[src/rtl/lsu_mem_stage.sv]
// Load/store memory stage: one word-wide bus transaction per operation, with
// load alignment/extension and misaligned/illegal-op exception reporting.
`timescale 1ns/1ps

module lsu_mem_stage #(
   parameter int XLEN = 32
) (
   input  logic              clk,
   input  logic              rst_n,
   input  logic              req_valid,
   output logic              req_ready,
   input  logic [3:0]        req_op,
   input  logic [XLEN-1:0]   req_addr,
   input  logic [XLEN-1:0]   req_wdata,
   input  logic [4:0]        req_rd,
   output logic              mem_req,
   output logic              mem_we,
   output logic [XLEN-1:0]   mem_addr,
   output logic [3:0]        mem_be,
   output logic [XLEN-1:0]   mem_wdata,
   input  logic              mem_gnt,
   input  logic              mem_rvalid,
   input  logic [XLEN-1:0]   mem_rdata,
   output logic              wb_valid,
   output logic [4:0]        wb_rd,
   output logic [XLEN-1:0]   wb_data,
   output logic              done,
   output logic              exc_valid,
   output logic [3:0]        exc_cause,
   output logic [XLEN-1:0]   exc_addr
);

   typedef enum logic [1:0] {IDLE, REQ, WAIT, RESP} state_t;

   state_t            state, next_state;
   logic [3:0]        op_q;
   logic [XLEN-1:0]   addr_q;
   logic [XLEN-1:0]   wdata_q;
   logic [4:0]        rd_q;
   logic              exc_q;
   logic [3:0]        cause_q;
   logic [XLEN-1:0]   ldata_q;

   logic              op_legal;
   logic              misaligned;
   logic              in_exc;
   logic [3:0]        in_cause;
   logic [XLEN-1:0]   rdata_shifted;
   logic [7:0]        byte_sel;
   logic [15:0]       half_sel;
   logic [XLEN-1:0]   load_ext;

   // op[1:0] is the access size, op[2] selects zero-extension, op[3] marks a store
   always_comb begin
      op_legal = 1'b0;
      case (req_op)
         4'd0, 4'd1, 4'd2, 4'd4, 4'd5, 4'd8, 4'd9, 4'd10: op_legal = 1'b1;
         default: op_legal = 1'b0;
      endcase
      misaligned = ((req_op[1:0] == 2'd1) && req_addr[0]) ||
                   ((req_op[1:0] == 2'd2) && (req_addr[1:0] != 2'b00));
      in_exc     = !op_legal || misaligned;
      if (!op_legal)
         in_cause = 4'd2;
      else if (req_op[3])
         in_cause = 4'd6;
      else
         in_cause = 4'd4;
   end

   always_comb begin
      next_state = state;
      case (state)
         IDLE: if (req_valid) next_state = in_exc ? RESP : REQ;
         REQ:  if (mem_gnt) next_state = op_q[3] ? RESP : WAIT;
         WAIT: if (mem_rvalid) next_state = RESP;
         RESP: next_state = IDLE;
         default: next_state = IDLE;
      endcase
   end

   always_ff @(posedge clk or negedge rst_n) begin
      if (!rst_n) begin
         state   <= IDLE;
         op_q    <= '0;
         addr_q  <= '0;
         wdata_q <= '0;
         rd_q    <= '0;
         exc_q   <= 1'b0;
         cause_q <= '0;
         ldata_q <= '0;
      end else begin
         state <= next_state;
         if (state == IDLE && req_valid) begin
            op_q    <= req_op;
            addr_q  <= req_addr;
            wdata_q <= req_wdata;
            rd_q    <= req_rd;
            exc_q   <= in_exc;
            cause_q <= in_cause;
         end
         if (state == WAIT && mem_rvalid)
            ldata_q <= load_ext;
      end
   end

   // Lane extraction from the returned word using the latched byte offset
   always_comb begin
      rdata_shifted = mem_rdata >> {addr_q[1:0], 3'b000};
      byte_sel      = rdata_shifted[7:0];
      half_sel      = addr_q[1] ? mem_rdata[31:16] : mem_rdata[15:0];
      case (op_q[2:0])
         3'd0:    load_ext = {{24{byte_sel[7]}}, byte_sel};
         3'd1:    load_ext = {{16{half_sel[15]}}, half_sel};
         3'd4:    load_ext = {24'd0, byte_sel};
         3'd5:    load_ext = {16'd0, half_sel};
         default: load_ext = mem_rdata;
      endcase
   end

   // Bus outputs are only non-zero while a request is outstanding
   always_comb begin
      mem_req   = 1'b0;
      mem_we    = 1'b0;
      mem_addr  = '0;
      mem_be    = 4'b0000;
      mem_wdata = '0;
      if (state == REQ) begin
         mem_req  = 1'b1;
         mem_we   = op_q[3];
         mem_addr = {addr_q[XLEN-1:2], 2'b00};
         case (op_q[1:0])
            2'd0: begin
               mem_be    = 4'b0001 << addr_q[1:0];
               mem_wdata = {4{wdata_q[7:0]}};
            end
            2'd1: begin
               mem_be    = 4'b0011 << addr_q[1:0];
               mem_wdata = {2{wdata_q[15:0]}};
            end
            default: begin
               mem_be    = 4'b1111;
               mem_wdata = wdata_q;
            end
         endcase
      end
   end

   // Retirement pulses; rd=0 loads retire without a register write
   always_comb begin
      req_ready = (state == IDLE) && rst_n;
      done      = (state == RESP);
      wb_valid  = 1'b0;
      wb_rd     = '0;
      wb_data   = '0;
      exc_valid = 1'b0;
      exc_cause = '0;
      exc_addr  = '0;
      if (state == RESP) begin
         if (exc_q) begin
            exc_valid = 1'b1;
            exc_cause = cause_q;
            exc_addr  = (cause_q == 4'd2) ? '0 : addr_q;
         end else if (!op_q[3] && (rd_q != 5'd0)) begin
            wb_valid = 1'b1;
            wb_rd    = rd_q;
            wb_data  = ldata_q;
         end
      end
   end

endmodule
[config.mk]
export PLATFORM = ihp-sg13g2
export DESIGN_NAME = lsu_mem_stage
export DESIGN_NICKNAME = d
export VERILOG_FILES = /design/src/rtl/lsu_mem_stage.sv
export SDC_FILE = /design/constraint.sdc
export NUM_CORES = 1
export LEC_CHECK = 0
export ABC_AREA = 1
export BUFFER_PORTS_ARGS = -buffer_cell sg13g2_buf_2
export CAP_MARGIN = 25
export CORE_ASPECT_RATIO = 1.5
export CORE_MARGIN = 18
export CORE_UTILIZATION = 51
export CTS_CLUSTER_DIAMETER = 150
export DETAILED_ROUTE_END_ITERATION = 6
export PLACE_DENSITY = 0.82
export REMOVE_ABC_BUFFERS = 1
export SLEW_MARGIN = 20
export SYNTH_ARGS = -nofsm -noshare
export SYNTH_HDL_FRONTEND = slang
export SYNTH_SLANG_ARGS = --single-unit
[constraint.sdc]
create_clock -name clk -period 1.23 [get_ports clk]
set_clock_uncertainty 0.05 [all_clocks]
set_input_delay 0.1845 -clock clk [delete_from_list [all_inputs] [get_ports clk]]
set_output_delay 0.1845 -clock clk [all_outputs]
set_load 0.01 [all_outputs]
==> results of run 1 <==
## synthesized netlist by cell type
master / number / share of area (%)
nor2_1: 148 / 9.9
dfrbpq_1: 110 / 50
a21oi_1: 91 / 7.6
inv_1: 77 / 3.9
nand2_1: 65 / 4.4
nor3_1: 43 / 3.6
nor2b_1: 39 / 3.3
buf_1: 34 / 2.3
mux2_1: 33 / 5.5
o21ai_1: 26 / 2.2
a21oi_2: 10 / 1.3
buf_2: 9 / 0.75
a221oi_1: 8 / 1.1
a22oi_1: 7 / 0.70
buf_4: 7 / 0.94
nand3_1: 7 / 0.59
nand2b_1: 5 / 0.42
nand2_2: 3 / 0.30
inv_2: 2 / 0.13
nor2_2: 2 / 0.20
and2_1: 1 / 0.084
buf_16: 1 / 0.42
buf_8: 1 / 0.22
nor3_2: 1 / 0.15
tielo: 1 / 0.067
xor2_1: 1 / 0.13
## what timing repair did
item | in CTS | in global routing
gates cloned | 0 | 0
pin swaps | 3 | 16
hold buffers | 14 | 11
gates resized for setup | 158 | 158
setup buffers | 33 | 27
setup endpoints to repair | 138 | 224
hold endpoints to repair | 14 | 11
## per-layer routing
metal	up-vias	wire length, µm	global-route usage, %	part of all wire, %
Metal1	3270	-	-	-
Metal3	351	14180	18.62	41
Metal5	-	5	0	0.014
Metal4	2	2311	0.5107	6.7
Metal2	3194	18050	33.78	52
## per-stage QoR
step,power [mW],setup slack [ns]
after global routing,21.83,-0.2484
after floorplan,11.31,-1.602
final,20.96,-0.1579
after detailed placement,14.30,-0.01533
after global placement,14.13,0.04883
after CTS,18.87,-0.1454
## registers in the layout, summed over array words and instances, names as in the netlist
signal and flops:
state 2, ldata_q 32, op_q 4, wdata_q 32
rd_q 5, addr_q 32, cause_q 2, exc_q 1
## cell families (layout without fill, tap and decap cells)
| logic type | after synthesis | after routing | share of synthesized area [%] |
|---|---|---|---|
| AND/OR/NAND/NOR | 314 | 314 | 22.91 |
| AO/OA/AOI/OAI | 142 | 142 | 12.93 |
| buffers and inverters | 131 | 537 | 8.620 |
| flip-flops | 110 | 110 | 49.81 |
| multiplexers | 33 | 33 | 5.534 |
| other | 1 | 4 | 0.06708 |
| XOR/XNOR | 1 | 1 | 0.1342 |
## path summary, 6_finish.rpt
check,endpoint,slack [ns],cells past startpoint
worst min-delay path,addr_q[16]$_DFFE_PN0P_,0.02,3
min in group asynchronous,wdata_q[12]$_DFFE_PN0P_,0.24,2
worst min register to register,ldata_q[4]$_DFFE_PN0P_,0.24,2
max in group asynchronous,ldata_q[6]$_DFFE_PN0P_,0.45,4
worst max-delay path,mem_wdata[7],-0.16,8
worst max register to register,addr_q[27]$_DFFE_PN0P_,0.03,11
## layout make-up
| type | instances | area (µm²) | share of cell area (%) |
|---|---|---|---|
| clock buffers | 17 | 749.3 | 4.351 |
| inverters | 79 | 479.0 | 2.782 |
| flip-flops and latches | 110 | 5394 | 31.32 |
| tie cells | 4 | 29.03 | 0.1686 |
| multi-input cells | 490 | 5169 | 30.02 |
| repair buffers | 439 | 5389 | 31.29 |
| clock inverters | 2 | 10.89 | 0.06322 |
## power by group through the flow
stage	clock network [mW]	logic, mW	registers (mW)
after floorplan	0	3.68	7.62
after global placement	0	6.44	7.69
after CTS	2.99	8.16	7.73
after detailed placement	0	6.56	7.74
final	2.96	10.2	7.78
after global routing	3.11	10.8	7.88
## worst max-delay path: cells and delay by family (launching register included)
family / cells / cell delay, ns
flops: 1 / 0.18
simple gates: 2 / 0.15
buf+inv: 6 / 0.51
==> flow_summary_export.csv, run 1 <==
group,metric,value,unit
status,status,"complete, but fails checks",
status,violations,"max-fanout violations, negative setup slack",
synth,synth_seq_area_share,49.81,%
worst_setup_path,crit_path_start_kind,"flop",
pwr,leakage,410.2,nW
floorplanning,nWellTaps,0,
worst_setup_path,cpPeakStageDelay,0.18,ns
worst_setup_path,slowest_stage,"dfrbpq_1",
sta,period_share,112.8,%
placed_design,gp_congestion,0.6020,
pwr,p_int,14.30,mW
sta,setup_viol,139,
floorplanning,initial_core_util,52.48,%
pwr,power_frac_clock,14.1,%
worst_setup_path,end_kind,"output pin",
sta,maxSlewHeadroom,90.89,%
worst_hold_path,hold_path.class,"primary input to flop",
synth,synth_cells,732,
finish,fin_util,83.53,%
sta,period_needed,1.388,ns
route,drc_errors,0,
grt,antenna_found_initial,0,
worst_setup_path,r2r-start,"state[0]$_DFFE_PN0P_",
clocking,cts_inserted_buffers,17,
placed_design,port_buffers,252,
route,vias,6817,
grt,track_usage,12.76,%
pwr,switching_share,31.78,%
grt,grt_pass1_vias,6407,
worst_setup_path,path_class,"flop to output pin",
synth,avgSynthCellArea,14.78,µm²
clocking,clk_pin_slew,0.03,ns
grt,grt_first_pass_wirelength,47110,µm
route,post_drt_wl_per_cell,30.28,µm
placed_design,dp_hpwl,23480,µm
synth,synth_cell_type_count,26,
sta,hold_viol,0,
placed_design,dpl_cell_area,13630,µm²
synth,syn-cell-area,10820,µm²
clocking,ctsHtreeMaxLevel,4,
flow_run,cap_viol_max_count,0,
placed_design,dp.cells,1046,
route,drt_iter0_markers,616,
worst_setup_path,path_cells,"buf_2, nor2_2, inv_4, buf_8, buf_16, buf_16, nor2_2, buf_2",
sta,fmax,720.5,MHz
worst_setup_path,cp.arrival,1.15,ns
grt,gr-total-overflow,0,
finish,fin_nets,1251,
pwr,power_density,1217,nW/µm²
worst_setup_path,critical_path.startpoint,"state[1]$_DFFE_PN0P_",
finish,syn2layout_area_growth,59.17,%
floorplanning,io_pins,257,
sta,tns,-14.92,ns
sta,worst_pin_slew,0.2284,ns
synth,yosys_register_bits,110,
pwr,ir_drop,22880,µV
finish,instances_no_fill,1141,
sta,maxSlewViolCount,0,
sta,rsz0062_at_grt,"true",
clocking,cts_tree,"done",
pwr,p_comb_share,48.7,%
route,drt_wl_total,34550,µm
finish,antenna_cells,0,
finish,drive_gt1_share,47.15,%
finish,final_cell_mix,"278 x buf_2, 107 x dfrbpq_1, 76 x nor2_1",
pwr,p_sw,6.661,mW
finish,final_area,17220,µm²
sta,timing.final.ws_setup,-0.1579,ns
finish,fillers,678,
clocking,clock_path_buffers,2,
floorplanning,coreArea,20620,µm²
finish,final_common_cell,"buf_2",
grt,grt_max_degree,17,
clocking,clkSinkCount,110,
floorplanning,rows,46,
sta,whs,0.02047,ns
synth,ys_warn_count,1,
floorplanning,die_w,154.9,µm
floorplanning,die_area,33210,µm²
route,antenna_left,0,
route,viasPerCell,5.975,
sta,drv_fanout,1,
clocking,clock_latency,0.30,ns
worst_setup_path,crit_fanout,8,
worst_setup_path,cp.required,1.00,ns
clocking,cts_root_buffer,"buf_8",
worst_hold_path,hold_start,"req_addr[16]",
floorplanning,fp.dieH,214.4,µm
pwr,power_frac_seq,37.1,%
route,dr.pass1.iters,5,
(Power assumes the default switching activity.)
==> run 2: changes to the inputs <==
--- a/config.mk
+++ b/config.mk
@@ -5,7 +5,6 @@
 export SDC_FILE = /design/constraint.sdc
 export NUM_CORES = 1
 export LEC_CHECK = 0
-export ABC_AREA = 1
 export BUFFER_PORTS_ARGS = -buffer_cell sg13g2_buf_2
 export CAP_MARGIN = 25
 export CORE_ASPECT_RATIO = 1.5
@@ -13,7 +12,8 @@
 export CORE_UTILIZATION = 51
 export CTS_CLUSTER_DIAMETER = 150
 export DETAILED_ROUTE_END_ITERATION = 6
-export PLACE_DENSITY = 0.82
+export HOLD_SLACK_MARGIN = 0.03
+export PLACE_DENSITY = 0.81
 export REMOVE_ABC_BUFFERS = 1
 export SLEW_MARGIN = 20
 export SYNTH_ARGS = -nofsm -noshare
==> flow_summary_export.csv, run 2 <==
group,metric,value,unit
synth,yosysTopAreaCell,"dfrbpq_1",
worst_setup_path,path_class,"flop to output pin",
finish,instances_no_fill,1046,
placed_design,dpl_cell_area,13560,µm²
route,antenna_left,0,
floorplanning,nWellTaps,0,
grt,grt_pass1_vias,6395,
synth,ys.flop_type,"dfrbpq_1",
pwr,switching_share,28.49,%
finish,final_common_cell,"buf_2",
worst_setup_path,cp.arrival,1.21,ns
route,post_drt_wl_per_cell,32.72,µm
finish,fin_util,77.65,%
synth,ys_warn_count,1,
worst_hold_path,hold_start,"req_wdata[20]",
pwr,leakage,492.8,nW
sta,timing.final.ws_setup,-0.2133,ns
pwr,power_frac_seq,45.0,%
status,violations,"max-fanout violations, negative setup slack",
pwr,power_density,1097,nW/µm²
synth,yosysMostFrequentCell,"and2_1",
floorplanning,fp.dieH,218.3,µm
sta,period_needed,1.443,ns
clocking,clock_latency,0.30,ns
worst_setup_path,rr_worst_depth,8,
floorplanning,die_w,157.5,µm
pwr,ir_drop,26740,µV
grt,track_usage,12.72,%
floorplanning,rows,47,
worst_setup_path,crit_top_cell,"and2_2",
floorplanning,initial_core_util,52.56,%
placed_design,port_buffers,252,
worst_hold_path,hold_path_depth,2,
synth,synth_seq_area_share,47.71,%
worst_setup_path,crit_family,"simple AND/OR/NAND/NOR gates",
worst_setup_path,r2r-start,"state[1]$_DFFE_PN0P_",
clocking,clock_path_buffers,2,
synth,synth_cell_type_count,32,
finish,antenna_cells,0,
floorplanning,die_area,34380,µm²
worst_hold_path,worstHoldEndpoint,"wdata_q[20]$_DFFE_PN0P_",
route,route.metal4.wl,1868,µm
sta,setup_viol,135,
sta,period_share,117.3,%
grt,grt_first_pass_wirelength,48720,µm
synth,yosys_register_bits,110,
worst_setup_path,crit_path_start_kind,"flop",
sta,whs,0.05378,ns
route,wl_metal3,14070,µm
placed_design,dp.cells,929,
worst_setup_path,end_kind,"output pin",
worst_setup_path,cp_num_cells,7,
worst_setup_path,crit_fanout,8,
finish,fillers,786,
finish,fin_nets,1156,
worst_setup_path,path_cells,"and2_2, and2_2, and2_2, buf_8, buf_16, and2_1, buf_2",
worst_setup_path,slowest_stage,"dfrbpq_2",
worst_setup_path,cpPeakStageDelay,0.20,ns
route,drt_wl_total,34220,µm
sta,fmax,692.9,MHz
sta,rsz0062_at_grt,"true",
worst_setup_path,r2r_end,"ldata_q[24]$_DFFE_PN0P_",
synth,synth_cells,628,
synth,synth_common_cells,"114 x and2_1, 110 x dfrbpq_1, 85 x mux2_1, 69 x nand2_1, 42 x nand3_1",
sta,drv_fanout,1,
route,vias,6342,
placed_design,dp_hpwl,22810,µm
clocking,cts_root_buffer,"buf_8",
finish,drive_gt1_share,37.86,%
worst_setup_path,r2r_slack,0.04,ns
status,status,"complete, but fails checks",
floorplanning,coreArea,21490,µm²
sta,tns,-20.89,ns
clocking,cts_tree,"done",
worst_setup_path,critical_path.startpoint,"state[1]$_DFFE_PN0P_",
floorplanning,io_pins,257,
pwr,p_sw,5.217,mW
worst_setup_path,cp.required,1.00,ns
finish,final_area,16690,µm²
grt,grt_max_degree,17,
worst_setup_path,timing.critical_path.buf_inv,3,
pwr,power_frac_clock,16.2,%
sta,worst_pin_slew,0.2622,ns
grt,antenna_found_initial,0,
placed_design,place_ws,0.01754,ns
placed_design,gp_congestion,0.5947,
route,drc_errors,0,
sta,maxSlewViolCount,0,
finish,syn2layout_area_growth,47.74,%
pwr,p_int,13.09,mW
finish,final_cell_mix,"278 x buf_2, 111 x and2_1, 100 x dfrbpq_1",
finish,reg.largest.list,"addr_q (32), ldata_q (32), wdata_q (32)",
route,viasPerCell,6.063,
sta,hold_viol,0,
clocking,clkSinkCount,110,
route,drt_iter0_markers,487,
grt,gr-total-overflow,0,
flow_run,cap_viol_max_count,0,
sta,maxSlewHeadroom,89.54,%
worst_hold_path,hold_path.class,"primary input to flop",
synth,avgSynthCellArea,17.99,µm²
clocking,ctsHtreeMaxLevel,4,
route,metal2Wirelength,18280,µm
synth,synth_top_area_share,47.71,%
clocking,cts_inserted_buffers,17,
synth,syn-cell-area,11290,µm²
synth,synthTopCellsByArea,"dfrbpq_1 48%, mux2_1 14%, and2_1 9.2%",
pwr,power.total,18.31,mW
clocking,clk_pin_slew,0.03,ns
pwr,p_comb_share,38.8,%
route,dr.pass1.iters,5,
[run 2: how the worst max path moves through the flow]
stage                                   endpoint  slack (ns)
final                               exc_addr[31]       -0.21
after floorplan           cause_q[2]$_DFFE_PN0P_       -1.30
after detailed placement            mem_addr[22]        0.02
after global placement              mem_addr[13]        0.05
after CTS                             wb_data[0]       -0.21
after global routing               mem_wdata[14]       -0.27
[run 2: cell families after synthesis]
| group | share of synthesized area (%) |
|---|---|
| simple gates | 21.24 |
| compound gates | 7.931 |
| flops | 47.71 |
| xor+xnor | 0.1285 |
| buf+inv | 9.270 |
| other cells | 0.06426 |
| mux | 13.66 |
[run 2: power groups by stage]
| stage | sequential, mW | combinational, mW | clock [mW] |
|---|---|---|---|
| finish | 8.23 | 7.10 | 2.98 |
| global route | 8.36 | 7.56 | 3.13 |
| CTS | 8.15 | 6.53 | 2.98 |
| detailed placement | 8.12 | 5.39 | 0 |
| global placement | 8.08 | 5.28 | 0 |
| floorplan | 7.98 | 3.33 | 0 |
[run 2: per-layer routing]
metal	global-route usage [%]	share of wire, %	vias up
Metal2	33.41	53	3019
Metal3	18.29	41	279
Metal1	-	-	3044
Metal4	0.6419	5.5	0
Metal5	0	0	-
[run 2: worst register-to-register path, stage by stage (launching register included)]
cell and delay, ns:
dfrbpq_2 0.20, buf_8 0.07, buf_8 0.07, nand3b_1 0.14, buf_8 0.13, nand2b_1 0.08
a21o_2 0.18, buf_8 0.10, nand3_1 0.05
[run 2: final cells by class]
cell class | count | area (µm²) | area share [%]
Tie cell | 4 | 29.03 | 0.1740
Clock inverter | 2 | 10.89 | 0.06524
Timing Repair Buffer | 457 | 5382 | 32.25
Multi-Input combinational cell | 444 | 5030 | 30.14
Sequential cell | 110 | 5407 | 32.40
Inverter | 12 | 79.83 | 0.4784
Clock buffer | 17 | 749.3 | 4.491
[run 2: timing repair]
item,CTS,global route
hold buffers,69,4
endpoints found under the hold margin,69,4
gates resized for setup,113,32
setup buffers,13,13
setup endpoints to repair,138,238
pin swaps,10,4
==> run 3: changes to the inputs <==
--- a/config.mk
+++ b/config.mk
@@ -13,6 +13,7 @@
 export CTS_CLUSTER_DIAMETER = 150
 export DETAILED_ROUTE_END_ITERATION = 6
 export HOLD_SLACK_MARGIN = 0.03
+export MAX_ROUTING_LAYER = Metal4
 export PLACE_DENSITY = 0.81
 export REMOVE_ABC_BUFFERS = 1
 export SLEW_MARGIN = 20
==> flow_summary_export.csv, run 3 (synthesis gave the netlist of run 2 again) <==
group,metric,value,unit
floorplanning,io_pins,257,
worst_setup_path,crit_path_start_kind,"flop",
worst_setup_path,timing.critical_path.buf_inv,3,
finish,final_area,16710,µm²
route,dr.pass1.iters,5,
clocking,ctsHtreeMaxLevel,4,
route,drt_wl_total,34510,µm
pwr,ir_drop,26610,µV
pwr,power_density,1098,nW/µm²
clocking,clock_path_buffers,2,
floorplanning,coreArea,21490,µm²
floorplanning,initial_core_util,52.56,%
finish,fin_nets,1154,
floorplanning,die_w,157.5,µm
sta,setup_viol,136,
placed_design,port_buffers,252,
route,viasPerCell,6.103,
worst_hold_path,hold_path.class,"primary input to flop",
finish,final_cell_mix,"278 x buf_2, 111 x and2_1, 100 x dfrbpq_1",
grt,track_usage,17.51,%
pwr,p_sw,5.229,mW
sta,maxSlewHeadroom,89.56,%
worst_setup_path,crit_top_cell,"and2_2",
worst_setup_path,cp.arrival,1.20,ns
sta,rsz0062_at_grt,"true",
clocking,clkSinkCount,110,
sta,fmax,698.6,MHz
sta,worst_pin_slew,0.2618,ns
flow_run,cap_viol_max_count,0,
grt,antenna_found_initial,0,
grt,gr-total-overflow,0,
finish,fin_util,77.76,%
floorplanning,fp.dieH,218.3,µm
pwr,p_int,13.12,mW
placed_design,dp.cells,929,
pwr,leakage,492.4,nW
pwr,p_comb_share,38.9,%
sta,drv_fanout,1,
grt,grt_max_degree,17,
finish,drive_gt1_share,38.03,%
status,violations,"max-fanout violations, negative setup slack",
pwr,power_frac_clock,16.2,%
route,drt_iter0_markers,509,
sta,timing.final.ws_setup,-0.2014,ns
finish,final_common_cell,"buf_2",
status,status,"complete, but fails checks",
worst_setup_path,end_kind,"output pin",
finish,syn2layout_area_growth,47.95,%
clocking,cts_tree,"done",
placed_design,dp_hpwl,22810,µm
route,post_drt_wl_per_cell,33.05,µm
sta,period_needed,1.431,ns
floorplanning,rows,47,
finish,multi_input_comb_area,5030,µm²
sta,maxSlewViolCount,0,
placed_design,dpl_cell_area,13560,µm²
finish,reg.largest.list,"addr_q (32), ldata_q (32), wdata_q (32)",
route,vias,6372,
worst_setup_path,cp.required,1.00,ns
clocking,clk_pin_slew,0.03,ns
pwr,power.total,18.35,mW
worst_setup_path,crit_fanout,8,
sta,hold_viol,0,
worst_setup_path,slowest_stage,"dfrbpq_2",
finish,seq_area,5407,µm²
worst_setup_path,path_class,"flop to output pin",
route,antenna_left,0,
pwr,switching_share,28.49,%
grt,grt_first_pass_wirelength,48950,µm
clocking,cts_inserted_buffers,17,
finish,fillers,786,
grt,grt_pass1_vias,6408,
finish,antenna_cells,0,
worst_setup_path,cpPeakStageDelay,0.20,ns
worst_setup_path,path_cells,"and2_2, and2_2, and2_2, buf_8, buf_16, and2_1, buf_2",
clocking,clock_latency,0.30,ns
floorplanning,die_area,34380,µm²
finish,instances_no_fill,1044,
clocking,cts_root_buffer,"buf_8",
worst_setup_path,crit_family,"simple AND/OR/NAND/NOR gates",
route,drc_errors,0,
pwr,power_frac_seq,44.9,%
placed_design,gp_congestion,0.7482,
sta,period_share,116.4,%
floorplanning,nWellTaps,0,
run 3: cell count changes in the layout (fill, tap and decap cells not counted):
cell    change
buf_1       -3
buf_16      +1
run 3: cell type report:
cell class	instances	share of cell area (%)
clock buffer	17	4.484
inverter	12	0.4777
multi-input combinational	444	30.10
timing repair buffer	455	32.35
sequential	110	32.36
tie	4	0.1737
clock inverter	2	0.06515
run 3: stage by stage:
| stage | worst slack [ns] | hold WS [ns] | setup TNS (ns) |
|---|---|---|---|
| 2_1_floorplan | -1.299 | 0.2217 | -122.98 |
| 3_3_place_gp | 0.04537 | 0.2403 | 0 |
| 3_5_place_dp | 0.01754 | 0.2397 | 0 |
| 4_1_cts | -0.2051 | 0.03166 | -18.91 |
| 5_1_grt | -0.2682 | 0.02134 | -29.04 |
| 6_report | -0.2014 | 0.04230 | -20.54 |
run 3: timing repair:
| item | 4_1_cts | 5_1_grt |
|---|---|---|
| endpoints found under the setup margin | 138 | 238 |
| setup buffers | 13 | 11 |
| hold buffers | 69 | 4 |
| resized for setup | 113 | 34 |
| pin swaps | 10 | 4 |
| hold endpoints to repair | 69 | 4 |
run 3: final timing paths:
kind / slack (ns) / depth (start not counted) / endpoint / start
max: -0.20 / 7 / exc_addr[31] / state[1]$_DFFE_PN0P_
min: 0.04 / 2 / addr_q[3]$_DFFE_PN0P_ / req_addr[3]
max reg2reg: 0.05 / 8 / ldata_q[24]$_DFFE_PN0P_ / state[1]$_DFFE_PN0P_
min reg2reg: 0.25 / 2 / ldata_q[12]$_DFFE_PN0P_ / ldata_q[12]$_DFFE_PN0P_
max in group asynchronous: 0.59 / 3 / addr_q[17]$_DFFE_PN0P_ / rst_n
min in group asynchronous: 0.09 / 1 / exc_q$_DFFE_PN0P_ / rst_n
run 3: worst reg2reg max path, stage delays in order (launching register included):
cell and delay (ns):
dfrbpq_2 0.20, buf_8 0.07, buf_8 0.07, nand3b_1 0.14
buf_8 0.12, nand2b_1 0.08, a21o_2 0.18, buf_8 0.10
nand3_1 0.04
run 3: per-layer routing:
layer   global-route usage, %  wire length (µm)
Metal2                  33.55             18080
Metal3                  18.27             14300
Metal4                 0.5392              2127
Metal5                      -                 0
run 3: power groups by stage:
| stage | Combinational [mW] | Clock (mW) | Sequential, mW |
|---|---|---|---|
| 6_report | 7.14 | 2.97 | 8.24 |
| 5_1_grt | 7.60 | 3.13 | 8.37 |
| 4_1_cts | 6.53 | 2.98 | 8.15 |
| 3_5_place_dp | 5.39 | 0 | 8.12 |
| 3_3_place_gp | 5.28 | 0 | 8.08 |
| 2_1_floorplan | 3.33 | 0 | 7.98 |
